--- config.mk ---
export PLATFORM = asap7
export DESIGN_NAME = rr_merge_mc
export DESIGN_NICKNAME = d
export VERILOG_FILES = /design/src/rtl/rr_merge_pkg.sv /design/src/rtl/rr_merge_mc_leaf.sv /design/src/rtl/rr_merge_mc.sv
export SDC_FILE = /design/constraint.sdc
export NUM_CORES = 1
export LEC_CHECK = 0
export BUFFER_PORTS_ARGS = -buffer_cell BUFx2_ASAP7_75t_R
export CORE_MARGIN = 3
export CORE_UTILIZATION = 45
export CORNER = BC
export DETAILED_ROUTE_END_ITERATION = 10
export PLACE_DENSITY = 0.74
export SETUP_SLACK_MARGIN = 30.0
export SLEW_MARGIN = 20
export SYNTH_ARGS = -nofsm -noshare
export SYNTH_HDL_FRONTEND = slang
export SYNTH_SLANG_ARGS = --single-unit
--- constraint.sdc ---
# times in ps, capacitances in fF
create_clock -name clk -period 380 [get_ports clk]
set_input_delay 95 -clock clk [delete_from_list [all_inputs] [get_ports clk]]
set_output_delay 95 -clock clk [all_outputs]
set_load 1 [all_outputs]
--- src/rtl/rr_merge_pkg.sv ---
// Shared types and helpers for the two-level round-robin merge.
// Latency: n/a (package only).
// Backpressure: n/a (package only).
//
// Contents:
//   MAX_PICK / PICK_W : widest request vector rr_pick can search, and its index width
//   width_of()        : index width for a count, never less than 1
//   rr_pick()         : first set bit at or after a pointer, wrapping
package rr_merge_pkg;

  localparam int MAX_PICK = 32;
  localparam int PICK_W   = 5;

  // Index width for n items. A single item still gets one bit so that
  // group and select fields never collapse to zero width.
  function automatic int width_of(input int n);
    return (n > 1) ? $clog2(n) : 1;
  endfunction

  // Round-robin search over the low n bits of vec (n a power of 2).
  // The search starts at ptr and wraps. The loop runs from the far end back
  // toward ptr, so the last hit written is the one closest to ptr.
  // Returns 0 when nothing is set; callers qualify the result with |vec.
  function automatic int rr_pick(input logic [MAX_PICK-1:0] vec,
                                 input int n,
                                 input int ptr);
    int idx;
    int k;
    idx = 0;
    for (int i = MAX_PICK - 1; i >= 0; i--) begin
      k = (ptr + i) & (n - 1);
      if ((i < n) && vec[k[PICK_W-1:0]]) begin
        idx = k;
      end
    end
    return idx;
  endfunction

endpackage

--- src/rtl/rr_merge_mc_leaf.sv ---
// Leaf round-robin picker over RRWAYS request lines, with a rotating priority pointer.
// Latency: combinational pick and ready; the pointer updates on the accepting edge.
// Backpressure: ready goes to the picked way only when i_space is high, and never during reset.
//
// Ports:
//   clk, reset : clock and asynchronous active-high reset
//   i_v        : per-way valid
//   i_space    : downstream stage is empty or is being popped this cycle
//   o_r        : one-hot ready to the picked way
//   o_acc      : a beat transfers on this edge
//   o_pick     : index of the picked way
module rr_arb_leaf
  import rr_merge_pkg::*;
#(
  parameter  int RRWAYS = 4,
  localparam int LEAF_W = $clog2(RRWAYS)
) (
  input  logic              clk,
  input  logic              reset,
  input  logic [RRWAYS-1:0] i_v,
  input  logic              i_space,
  output logic [RRWAYS-1:0] o_r,
  output logic              o_acc,
  output logic [LEAF_W-1:0] o_pick
);

  logic [LEAF_W-1:0] r_ptr;
  logic              w_any;

  always_comb begin
    w_any  = |i_v;
    o_pick = LEAF_W'(rr_pick(MAX_PICK'(i_v), RRWAYS, int'(r_ptr)));
    // Reset gating holds every ready low while reset is asserted,
    // even though the stage register reads empty at that time.
    o_acc  = w_any && i_space && !reset;
    o_r    = '0;
    if (o_acc) begin
      o_r[o_pick] = 1'b1;
    end
  end

  // The way after the winner gets top priority next. RRWAYS is a power of 2,
  // so the add wraps on its own.
  always_ff @(posedge clk or posedge reset) begin
    if (reset) begin
      r_ptr <= '0;
    end else if (o_acc) begin
      r_ptr <= o_pick + 1'b1;
    end
  end

endmodule

--- src/rtl/rr_merge_mc.sv ---
// Two-level merge of WAYS valid/ready streams into one output, tagged with the source id.
// Latency: 1 cycle from input handshake to o_v; each group sustains 1 beat/cycle.
// Backpressure: an unaccepted output beat is locked and kept stable; the group refills only when it pops.
//
// Ports:
//   clk, reset : clock and asynchronous active-high reset
//   i_v/i_r    : per-stream valid/ready
//   i_d        : per-stream payload; stream k occupies [k*WIDTH +: WIDTH]
//   o_v/o_r    : output valid/ready
//   o_d        : payload of the granted beat
//   o_sel      : source stream id, formed as {group, leaf index}
//   o_burst    : beat count within the current group lock, including the present beat
module rr_merge_mc
  import rr_merge_pkg::*;
#(
  parameter  int WAYS    = 16,
  parameter  int WIDTH   = 1,
  parameter  int RRWAYS  = 4,
  parameter  int QUANTUM = 4,
  localparam int NMUX    = WAYS / RRWAYS,
  localparam int SEL_W   = width_of(WAYS)
) (
  input  logic                  clk,
  input  logic                  reset,
  input  logic [WAYS-1:0]       i_v,
  output logic [WAYS-1:0]       i_r,
  input  logic [WAYS*WIDTH-1:0] i_d,
  output logic                  o_v,
  input  logic                  o_r,
  output logic [WIDTH-1:0]      o_d,
  output logic [SEL_W-1:0]      o_sel,
  output logic [7:0]            o_burst
);

  localparam int LEAF_W = $clog2(RRWAYS);
  localparam int GRP_W  = width_of(NMUX);
  localparam logic [7:0] Q8 = 8'(QUANTUM);

  typedef struct packed {
    logic [WIDTH-1:0]  payload;
    logic [LEAF_W-1:0] leaf_idx;
  } stage_t;

  // Stage registers, one per group.
  stage_t            r_stg [NMUX];
  logic [NMUX-1:0]   r_stg_vld;

  // Final arbiter state: locked group, beats taken from it, and the held grant.
  logic [GRP_W-1:0]  r_lock;
  logic [7:0]        r_cnt;
  logic              r_hold;
  logic [GRP_W-1:0]  r_hgrp;

  logic [NMUX-1:0]   w_space;
  logic [NMUX-1:0]   w_acc;
  logic [NMUX-1:0]   w_pop;
  logic [LEAF_W-1:0] w_pick [NMUX];
  logic [WIDTH-1:0]  w_in_dat [NMUX];
  logic [GRP_W-1:0]  w_grant;
  logic              w_fire;
  logic              w_keep;
  logic [7:0]        w_cnt_next;

  // ---------------------------------------------------------------------------
  // Leaf arbiters
  // ---------------------------------------------------------------------------
  for (genvar g = 0; g < NMUX; g++) begin : g_leaf
    rr_arb_leaf #(
      .RRWAYS (RRWAYS)
    ) u_leaf (
      .clk     (clk),
      .reset   (reset),
      .i_v     (i_v[g*RRWAYS +: RRWAYS]),
      .i_space (w_space[g]),
      .o_r     (i_r[g*RRWAYS +: RRWAYS]),
      .o_acc   (w_acc[g]),
      .o_pick  (w_pick[g])
    );
  end

  // Steer the picked way's payload into its group's stage.
  // The constant indices keep the part-selects fixed after unrolling.
  always_comb begin
    for (int g = 0; g < NMUX; g++) begin
      w_in_dat[g] = '0;
      for (int j = 0; j < RRWAYS; j++) begin
        if (w_pick[g] == LEAF_W'(j)) begin
          w_in_dat[g] = i_d[(g*RRWAYS + j)*WIDTH +: WIDTH];
        end
      end
    end
  end

  // ---------------------------------------------------------------------------
  // Final quantum arbiter
  // ---------------------------------------------------------------------------
  always_comb begin
    o_v = |r_stg_vld;

    // A held beat keeps its group. Otherwise stay on the locked group while it
    // has data and quantum left. Otherwise search from the next group, leaving
    // the locked group for last.
    if (r_hold) begin
      w_grant = r_hgrp;
    end else if (r_stg_vld[r_lock] && (r_cnt < Q8)) begin
      w_grant = r_lock;
    end else begin
      w_grant = GRP_W'(rr_pick(MAX_PICK'(r_stg_vld), NMUX, int'(r_lock) + 1));
    end

    w_fire     = o_v && o_r;
    w_keep     = (w_grant == r_lock) && (r_cnt < Q8);
    w_cnt_next = w_keep ? (r_cnt + 8'd1) : 8'd1;
    o_burst    = o_v ? w_cnt_next : 8'd0;

    for (int g = 0; g < NMUX; g++) begin
      w_pop[g]   = w_fire && (w_grant == GRP_W'(g));
      // A stage that is popping on this edge can take a new beat on the same edge.
      w_space[g] = !r_stg_vld[g] || w_pop[g];
    end

    o_d = r_stg[w_grant].payload;
  end

  if (NMUX > 1) begin : g_sel_multi
    assign o_sel = {w_grant, r_stg[w_grant].leaf_idx};
  end else begin : g_sel_single
    assign o_sel = r_stg[0].leaf_idx;
  end

  // ---------------------------------------------------------------------------
  // State
  // ---------------------------------------------------------------------------
  always_ff @(posedge clk or posedge reset) begin
    if (reset) begin
      r_stg_vld <= '0;
      for (int g = 0; g < NMUX; g++) begin
        r_stg[g] <= '0;
      end
    end else begin
      for (int g = 0; g < NMUX; g++) begin
        if (w_acc[g]) begin
          r_stg_vld[g]      <= 1'b1;
          r_stg[g].payload  <= w_in_dat[g];
          r_stg[g].leaf_idx <= w_pick[g];
        end else if (w_pop[g]) begin
          r_stg_vld[g] <= 1'b0;
        end
      end
    end
  end

  // The lock starts on the last group with a spent quantum, so the first
  // search begins at group 0.
  always_ff @(posedge clk or posedge reset) begin
    if (reset) begin
      r_lock <= GRP_W'(NMUX - 1);
      r_cnt  <= Q8;
      r_hold <= 1'b0;
      r_hgrp <= '0;
    end else if (w_fire) begin
      // When w_keep is set the grant is the locked group, so this keeps the lock.
      r_lock <= w_grant;
      r_cnt  <= w_cnt_next;
      r_hold <= 1'b0;
    end else if (o_v) begin
      r_hold <= 1'b1;
      r_hgrp <= w_grant;
    end
  end

endmodule

==> results.sh, run 1 <==
export IMPL_status="finished clean"
export IMPL_crit_required_ps=285
export IMPL_syn_area_um2=38.01
export IMPL_clock_root_buffer="BUFx2"
export IMPL_drt_pass1_iter_count=3
export IMPL_crit_buf_inv=2
export IMPL_clock_latency_ps=38
export IMPL_yosysMostFrequentCell="INVx1"
export IMPL_multi_input_area_um2=21.94
export IMPL_netlist_instances=309
export IMPL_synthArstFlopShare_pct=100.0
export IMPL_grt_max_degree=21
export IMPL_endpoint_kind="output port"
export IMPL_ctsHoldBuffers=0
export IMPL_fin_tns_setup_ps=0
export IMPL_setup_viol=0
export IMPL_startpoint_type="flop"
export IMPL_critPathTopFamily="compound AO/OA/AOI/OAI gates"
export IMPL_ys_seq_elements=32
export IMPL_htree_levels=2
export IMPL_rows=33
export IMPL_swShare_pct=39.82
export IMPL_rrSetupSlack_ps=99
export IMPL_ir_drop_uv=3829
export IMPL_vias_per_cell=6.365
export IMPL_avgSynthCellArea_um2=0.1230
export IMPL_clock_path_buffers=2
export IMPL_drc=0
export IMPL_worstPathArrival_ps=278
export IMPL_area_growth_pct=26.70
export IMPL_leakagePower_uw=0.02599
export IMPL_cp_slowest_stage_delay_ps=59
export IMPL_place_gp_congestion=0.5693
export IMPL_post_dp_hpwl_um=716.4
export IMPL_hp_class="flop to flop"
export IMPL_finalWirelength_um=878
export IMPL_yosysUniqueCellTypes=36
export IMPL_cp_cell_sequence="AND2x2, AO21x1, OA21x2, AND4x1, OA22x2, INVx8, AO21x2, AND2x4, AND3x1, BUFx3"
export IMPL_yosys_top_cells_area="DFFASRHQNx1 32%, AND3x1 6.2%, AO21x1 6.2%, NAND2x1 5.8%, INVx1 5.6%"
export IMPL_core_area_um2=81.31
export IMPL_synth_top_area_share_pct=31.91
export IMPL_cts_tree="done"
export IMPL_critPathSlowestCell="DFFASRHQNx1"
export IMPL_synth_main_ff_cell="DFFASRHQNx1"
export IMPL_die_area_um2=230.7
export IMPL_fp_dieW_um=15.19
export IMPL_synth_common_cells="49 x INVx1, 32 x DFFASRHQNx1, 27 x AND3x1, 27 x AO21x1, 25 x NAND2x1"
export IMPL_dr_first_iter_drc_count=95
export IMPL_grt_usage_pct=4.493
export IMPL_cts_buffers=5
export IMPL_fin_crit_ps=373.0
export IMPL_layout_setup_ws_ps=7.038
export IMPL_seqCellArea_um2=12.13
export IMPL_vias=3119
export IMPL_p_sw_uw=347.8
export IMPL_drive_gt1_share_pct=39.39
export IMPL_yosys_warnings=1
export IMPL_clkPwrFrac_pct=9.6
export IMPL_internal_power_uw=525.6
export IMPL_cts_sink_count=32
export IMPL_cp_max_fo=8
export IMPL_fill_cells=470
export IMPL_fin_crit_sh_pct=98.15
export IMPL_seq_area_frac_synth_pct=31.91
export IMPL_max_cap_violations=0
export IMPL_seq_power_share_pct=28.0
export IMPL_grt_overflow=0
export IMPL_yosys_area_top_type="DFFASRHQNx1"
export IMPL_fmax_ghz=2.681
export IMPL_initial_utilization_pct=46.75
export IMPL_tightestPinTransition_ps=62.24
export IMPL_path_clk_slew_ps=24
export IMPL_io_buffers=59
export IMPL_skew_ps=3.027
export IMPL_hold_viol=0
export IMPL_combPwrFrac_pct=62.4
export IMPL_grt_pass1_wl_mm=1.348
export IMPL_crit_type="flop to output port"
export IMPL_pre_cts_ws_ps=23.13
export IMPL_final_antenna_net_count=0
export IMPL_antenna_cells=0
export IMPL_rsz0062_at_grt="true"
export IMPL_layout_nets=458
export IMPL_io_pin_count=65
export IMPL_wire_per_inst_um=1.792
export IMPL_die_h_um=15.19
export IMPL_relSlewSlack_pct=80.55
export IMPL_final_max_slew_viol_count=0
export IMPL_p_per_area_nw_per_um2=18140
export IMPL_first_global_vias=2845
[final cells by class]
type	instances	share of cell area, %
tie cells	37	3.361
clock buffers	7	1.393
flip-flops and latches	32	25.19
multi-input cells	206	45.56
repair buffers	87	14.99
clock inverters	1	0.1514
inverters	54	5.359
well taps	66	3.996
[what timing repair did]
action | CTS | global route
resized for setup | 20 | 6
endpoints found under the setup margin | 23 | 22
setup buffers | 14 | 7
cloned | 0 | 0
pin swaps | 23 | 18
[routing by layer]
layer	wire (um)	track usage (%)
M4	136	3.301
M2	273	8.336
M3	388	8.012
M6	0	0
M7	0	0
M5	80	2.607
[placed cells by master, fill, tap and decap left out, drive strengths merged, types with 6 or more instances in the layout]
| cell | netlist | final |
|---|---|---|
| BUF | 15 | 94 |
| AND2 | 20 | 20 |
| TIEHI | 1 | 32 |
| NAND2 | 26 | 26 |
| AOI21 | 8 | 8 |
| INV | 54 | 55 |
| AOI22 | 8 | 8 |
| AO21 | 27 | 27 |
| DFFASRHQN | 32 | 32 |
| NOR2 | 7 | 7 |
| OA21 | 18 | 18 |
| AO221 | 10 | 10 |
| OR4 | 6 | 6 |
| OA211 | 12 | 12 |
| AND3 | 27 | 27 |
| OAI21 | 10 | 10 |
[metrics by stage]
stage	instances	util (%)	cell area, um^2	hold slack, ps	total power [uW]
2_1_floorplan	344	-	39.56	36.66	666.6
3_3_place_gp	461	55.30	44.96	38.37	729.5
3_5_place_dp	461	55.30	44.96	38.65	733.5
4_1_cts	483	58.29	47.40	38.88	857.9
5_1_grt	490	59.23	48.16	40.09	910.5
6_report	490	59.23	48.16	38.60	873.4
[state kept, by name, summed over array words and instances (netlist names)]
name	flops
r_hold	1
g_leaf.u_leaf.r_ptr	8
r_hgrp	2
r_stg_vld	4
r_cnt	3
r_lock	2
r_stg	12
[logic make-up after synthesis]
| kind of cell | Yosys count | synth area share, % |
|---|---|---|
| buf+inv | 69 | 10.47 |
| simple gates | 93 | 21.98 |
| other cells | 2 | 0.2301 |
| flops | 32 | 31.91 |
| compound gates | 107 | 32.87 |
| xor+xnor | 6 | 2.532 |
[path summary, 6_finish.rpt]
check,to,depth (start not counted),start
setup reg to reg,g_leaf[1].u_leaf.r_ptr[0],10,r_lock[1]
hold / removal,r_stg[3],1,r_stg[3]
min in group asynchronous,r_stg_vld[1],2,reset
hold reg to reg,r_stg[3],1,r_stg[3]
max in group asynchronous,r_cnt[2],3,reset
setup / recovery,i_r[12],10,r_stg_vld[2]
[power groups by stage]
stage          Clock, uW  Combinational [uW]  Sequential (uW)
6_report            84.1                 545              244
4_1_cts             85.1                 528              245
2_1_floorplan          0                 425              241
3_3_place_gp           0                 475              255
5_1_grt             89.6                 573              248
3_5_place_dp           0                 478              255
(Power assumes the default switching activity.)
==> run 2: changes to the inputs <==
--- a/config.mk
+++ b/config.mk
@@ -11,7 +11,6 @@
 export CORNER = BC
 export DETAILED_ROUTE_END_ITERATION = 10
 export PLACE_DENSITY = 0.74
-export SETUP_SLACK_MARGIN = 30.0
 export SLEW_MARGIN = 20
 export SYNTH_ARGS = -nofsm -noshare
 export SYNTH_HDL_FRONTEND = slang
==> results.sh, run 2 (synthesis gave the netlist of run 1 again) <==
export IMPL_status="finished clean"
export IMPL_cp_cell_sequence="NAND2x1, AO211x2, OA21x2, AND4x1, OA22x2, INVx8, AO21x2, BUFx3, AND3x1, BUFx3"
export IMPL_first_global_vias=3066
export IMPL_crit_type="flop to output port"
export IMPL_grt_overflow=0
export IMPL_largest_reg_flops=12
export IMPL_cp_slowest_stage_delay_ps=59
export IMPL_vias_per_cell=6.474
export IMPL_ir_drop_uv=3861
export IMPL_drive_gt1_share_pct=39.91
export IMPL_cts_buffers=5
export IMPL_rrSetupSlack_ps=87
export IMPL_fmax_ghz=2.659
export IMPL_initial_utilization_pct=46.75
export IMPL_ctsHoldBuffers=0
export IMPL_pre_cts_ws_ps=21.96
export IMPL_grt_pass1_wl_mm=1.418
export IMPL_utilization_pct=59.19
export IMPL_r2r_start="r_lock[1]"
export IMPL_grt_usage_pct=4.740
export IMPL_relSlewSlack_pct=72.21
export IMPL_regMostFlops="r_stg"
export IMPL_setup_viol=0
export IMPL_drt_pass1_iter_count=4
export IMPL_post_dp_hpwl_um=743
export IMPL_fill_cells=437
export IMPL_htree_levels=2
export IMPL_clock_path_buffers=2
export IMPL_fin_crit_sh_pct=98.95
export IMPL_placed_cells=463
export IMPL_max_cap_violations=0
export IMPL_clock_root_buffer="BUFx2"
export IMPL_final_cell_mix="55 x BUFx2, 48 x INVx1, 38 x BUFx3, 32 x DFFASRHQNx1, 32 x TIEHIx1"
export IMPL_hp_class="flop to flop"
export IMPL_worstPathArrival_ps=281
export IMPL_final_max_slew_viol_count=0
export IMPL_crit_top_cell="BUFx3"
export IMPL_r2r_cells=11
export IMPL_drc=0
export IMPL_tightestPinTransition_ps=88.92
export IMPL_hold_viol=0
export IMPL_rsz0062_at_grt="true"
export IMPL_reg_top3="r_stg: 12 flops, g_leaf.u_leaf.r_ptr: 8 flops, r_stg_vld: 4 flops"
export IMPL_p_per_area_nw_per_um2=18000
export IMPL_cts_tree="done"
export IMPL_place_gp_congestion=0.5632
export IMPL_critPathSlowestCell="DFFASRHQNx1"
export IMPL_area_growth_pct=26.62
export IMPL_leakagePower_uw=0.02570
export IMPL_rows=33
export IMPL_dr_first_iter_drc_count=83
export IMPL_finalWirelength_um=908
export IMPL_final_common_cell="BUFx2"
export IMPL_cts_sink_count=32
export IMPL_layout_setup_ws_ps=3.986
export IMPL_fin_crit_ps=376.0
export IMPL_core_area_um2=81.31
export IMPL_path_clk_slew_ps=22
export IMPL_skew_ps=3.837
export IMPL_antenna_cells=0
export IMPL_io_buffers=59
export IMPL_holdPathStages=1
export IMPL_r2r_end="r_stg[2]"
export IMPL_cp_max_fo=8
export IMPL_crit_required_ps=285
export IMPL_whs_endpoint="r_stg[7]"
export IMPL_vias=3185
export IMPL_grt_max_degree=17
export IMPL_final_antenna_net_count=0
export IMPL_clock_latency_ps=38
export IMPL_fp_dieW_um=15.19
export IMPL_seqCellArea_um2=12.13
export IMPL_finalNonFillerCells=492
export IMPL_die_area_um2=230.7
export IMPL_layout_nets=461
export IMPL_wire_per_inst_um=1.846
export IMPL_endpoint_kind="output port"
export IMPL_startpoint_type="flop"
export IMPL_die_h_um=15.19
export IMPL_p_total_uw=866.4
export IMPL_min_from="r_stg[7]"
export IMPL_multi_input_area_um2=21.91
export IMPL_io_pin_count=65
## run 2: report_power, final
group	total (uW)	switching [uW]	internal [uW]
logic	540	258	282
registers	244	46.3	198
clock network	82.1	40.8	41.3
## run 2: final cells by class
class	instances	share of cell area [%]
multi-input combinational	206	45.53
clock buffer	7	1.484
tie	37	3.363
inverter	54	5.332
sequential	32	25.20
timing repair buffer	90	15.09
tap	66	3.999
## run 2: worst max path at each step
stage,from,to,cells after the start
after global placement,r_lock[0],i_r[14],10
after global routing,r_lock[1],i_r[13],10
after floorplan,reset,i_r[0],5
after CTS,r_lock[1],i_r[14],10
after detailed placement,r_lock[0],i_r[14],10
final,r_lock[1],i_r[13],10
## run 2: repair_timing
action                                  in CTS  in global routing
gates resized for setup                      2                 12
endpoints found under the setup margin      22                 19
setup buffers                               15                  7
pin swaps                                    3                  9
## run 2: through the flow
stage	area (um^2)	setup TNS (ps)	hold slack, ps
floorplan	39.54	0	36.66
global placement	45.13	0	38.20
detailed placement	45.13	0	39.42
CTS	47.30	0	39.28
global route	48.13	-14.10	40.55
finish	48.13	0	39.24
## run 2: per-layer routing
layer / GRT usage (%) / part of all wire, % / vias up / wire (um)
M1: - / - / 1261 / -
M3: 8.635 / 44 / 217 / 404
M4: 3.335 / 16 / 48 / 142
M5: 2.815 / 9.6 / 0 / 87
M2: 8.663 / 30 / 1659 / 273
M6: 0 / 0 / 0 / 0
M7: 0 / 0 / - / 0
## run 2: worst max-delay path: cells and delay by family, from the launching register on
| kind | cells | cell delay, ps |
|---|---|---|
| AO/OA/AOI/OAI | 4 | 91 |
| flip-flops | 1 | 59 |
| buffers and inverters | 3 | 36 |
| AND/OR/NAND/NOR | 3 | 56 |
==> run 3: changes to the inputs <==
--- a/config.mk
+++ b/config.mk
@@ -5,12 +5,12 @@
 export SDC_FILE = /design/constraint.sdc
 export NUM_CORES = 1
 export LEC_CHECK = 0
-export BUFFER_PORTS_ARGS = -buffer_cell BUFx2_ASAP7_75t_R
 export CORE_MARGIN = 3
 export CORE_UTILIZATION = 45
 export CORNER = BC
 export DETAILED_ROUTE_END_ITERATION = 10
-export PLACE_DENSITY = 0.74
+export DONT_BUFFER_PORTS = 1
+export PLACE_DENSITY = 0.66
 export SLEW_MARGIN = 20
 export SYNTH_ARGS = -nofsm -noshare
 export SYNTH_HDL_FRONTEND = slang
==> results.sh, run 3 (synthesis gave the netlist of run 1 again) <==
export IMPL_setup_viol=0
export IMPL_endpoint_kind="output port"
export IMPL_first_global_vias=2718
export IMPL_cts_tree="done"
export IMPL_worstPathArrival_ps=275
export IMPL_r2r_start="r_lock[1]"
export IMPL_path_clk_slew_ps=22
export IMPL_final_area_um2=43.10
export IMPL_startpoint_type="flop"
export IMPL_hp_class="flop to flop"
export IMPL_grt_overflow=0
export IMPL_rrSetupSlack_ps=91
export IMPL_core_area_um2=81.31
export IMPL_holdPathStages=1
export IMPL_relSlewSlack_pct=71.90
export IMPL_cts_sink_count=32
export IMPL_p_sw_uw=329.5
export IMPL_grt_pass1_wl_mm=1.337
export IMPL_fp_dieW_um=15.19
export IMPL_cp_max_fo=7
export IMPL_fin_crit_ps=370.2
export IMPL_combPwrFrac_pct=60.1
export IMPL_grt_usage_pct=4.482
export IMPL_antenna_cells=0
export IMPL_rows=33
export IMPL_place_gp_congestion=0.5569
export IMPL_tightestPinTransition_ps=89.92
export IMPL_startpoint="r_lock[1]"
export IMPL_final_common_cell="INVx1"
export IMPL_r2r_end="g_leaf[1].u_leaf.r_ptr[0]"
export IMPL_fin_crit_sh_pct=97.42
export IMPL_die_h_um=15.19
export IMPL_cts_buffers=5
export IMPL_p_per_area_nw_per_um2=18720
export IMPL_clock_latency_ps=37
export IMPL_clock_path_buffers=2
export IMPL_initial_utilization_pct=46.75
export IMPL_drc=0
export IMPL_drive_gt1_share_pct=28.45
export IMPL_internal_power_uw=477.1
export IMPL_drt_pass1_iter_count=4
export IMPL_post_dp_hpwl_um=713.4
export IMPL_reg_top3="r_stg: 12 flops, g_leaf.u_leaf.r_ptr: 8 flops, r_stg_vld: 4 flops"
export IMPL_final_antenna_net_count=0
export IMPL_regMostFlops="r_stg"
export IMPL_final_max_slew_viol_count=0
export IMPL_finalWirelength_um=870
export IMPL_hold_viol=0
export IMPL_wire_per_inst_um=2.033
export IMPL_swShare_pct=40.85
export IMPL_dr_first_iter_drc_count=78
export IMPL_final_cell_mix="48 x INVx1, 32 x DFFASRHQNx1, 32 x TIEHIx1, 27 x AO21x1, 27 x AND3x1"
export IMPL_crit_type="flop to output port"
export IMPL_clock_root_buffer="BUFx2"
export IMPL_die_area_um2=230.7
export IMPL_io_pin_count=65
export IMPL_area_growth_pct=13.39
export IMPL_crit_required_ps=285
export IMPL_io_buffers=0
export IMPL_r2r_cells=10
export IMPL_fmax_ghz=2.701
export IMPL_fin_tns_setup_ps=0
export IMPL_seq_power_share_pct=30.3
export IMPL_clkPwrFrac_pct=9.6
export IMPL_skew_ps=3.222
export IMPL_htree_levels=2
export IMPL_place_area_um2=40.74
export IMPL_vias_per_cell=6.717
export IMPL_setup_worst_path_end="i_r[8]"
export IMPL_max_cap_violations=0
export IMPL_fill_cells=467
export IMPL_grt_max_degree=17
export IMPL_vias=2875
export IMPL_status="finished clean"
export IMPL_layout_nets=396
export IMPL_ir_drop_uv=3755
export IMPL_rsz0062_at_grt="false"
export IMPL_largest_reg_flops=12
export IMPL_leakagePower_uw=0.02187
[run 3: changes by cell type in the layout (fill, tap and decap cells not counted), moves of 2 or more]
cell | previous run | this run
AO32x1 | 1 | 3
BUFx3 | 38 | 22
AO32x2 | 3 | 1
BUFx2 | 55 | 7
[run 3: layer usage]
metal	vias to the layer above	global-route usage [%]	wire length, um
M3	197	8.285	386
M5	0	2.503	82
M4	48	3.677	136
M6	0	0	0
M1	1132	-	-
M7	-	0	0
M2	1498	7.729	264
[run 3: how the worst min path moves through the flow]
stage / from / end
floorplan: r_stg[3] / r_stg[3]
global placement: r_stg[3] / r_stg[3]
detailed placement: r_stg[3] / r_stg[3]
CTS: r_stg[3] / r_stg[3]
global route: r_stg[3] / r_stg[3]
finish: r_stg[3] / r_stg[3]
[run 3: metrics by stage]
stage | hold WS [ps] | util (%) | setup slack (ps) | total power, uW | cells
after floorplan | 36.66 | - | 1.752 | 666.9 | 344
after detailed placement | 38.61 | 50.10 | 31.21 | 698.0 | 403
after global placement | 38.29 | 50.10 | 33.25 | 694.0 | 403
final | 38.56 | 53.00 | 9.786 | 806.6 | 428
after global routing | 39.73 | 53.00 | 0.9790 | 841.8 | 428
after CTS | 38.78 | 51.46 | 0.9295 | 782.9 | 415
[run 3: cell type report]
type	count	area [um^2]	share of cell area, %
Timing Repair Buffer	25	2.362	5.480
Tie cell	37	1.618	3.755
Multi-Input combinational cell	206	21.81	50.61
Sequential cell	32	12.13	28.15
Inverter	54	2.566	5.954
Clock buffer	8	0.6853	1.590
Tap cell	66	1.925	4.465
[run 3: what timing repair did]
action,4_1_cts,5_1_grt
setup buffers,4,13
hold buffers,0,0
endpoints found under the setup margin,19,10
gates resized for setup,1,1
pin swaps,1,6
[run 3: critical path, cell delays in order, from the launching register on]
cell and delay, ps:
DFFASRHQNx1 59, NAND2x1 25, AO211x2 24, OA21x2 18, AND4x1 21, OA22x2 29, AO32x1 34, AND3x1 26
[run 3: power groups by stage]
| stage | clock, uW | combinational, uW | sequential (uW) |
|---|---|---|---|
| detailed placement | 0 | 443 | 255 |
| CTS | 78.4 | 457 | 248 |
| global route | 82.3 | 511 | 248 |
| global placement | 0 | 439 | 255 |
| finish | 77.3 | 485 | 245 |
| floorplan | 0 | 426 | 241 |
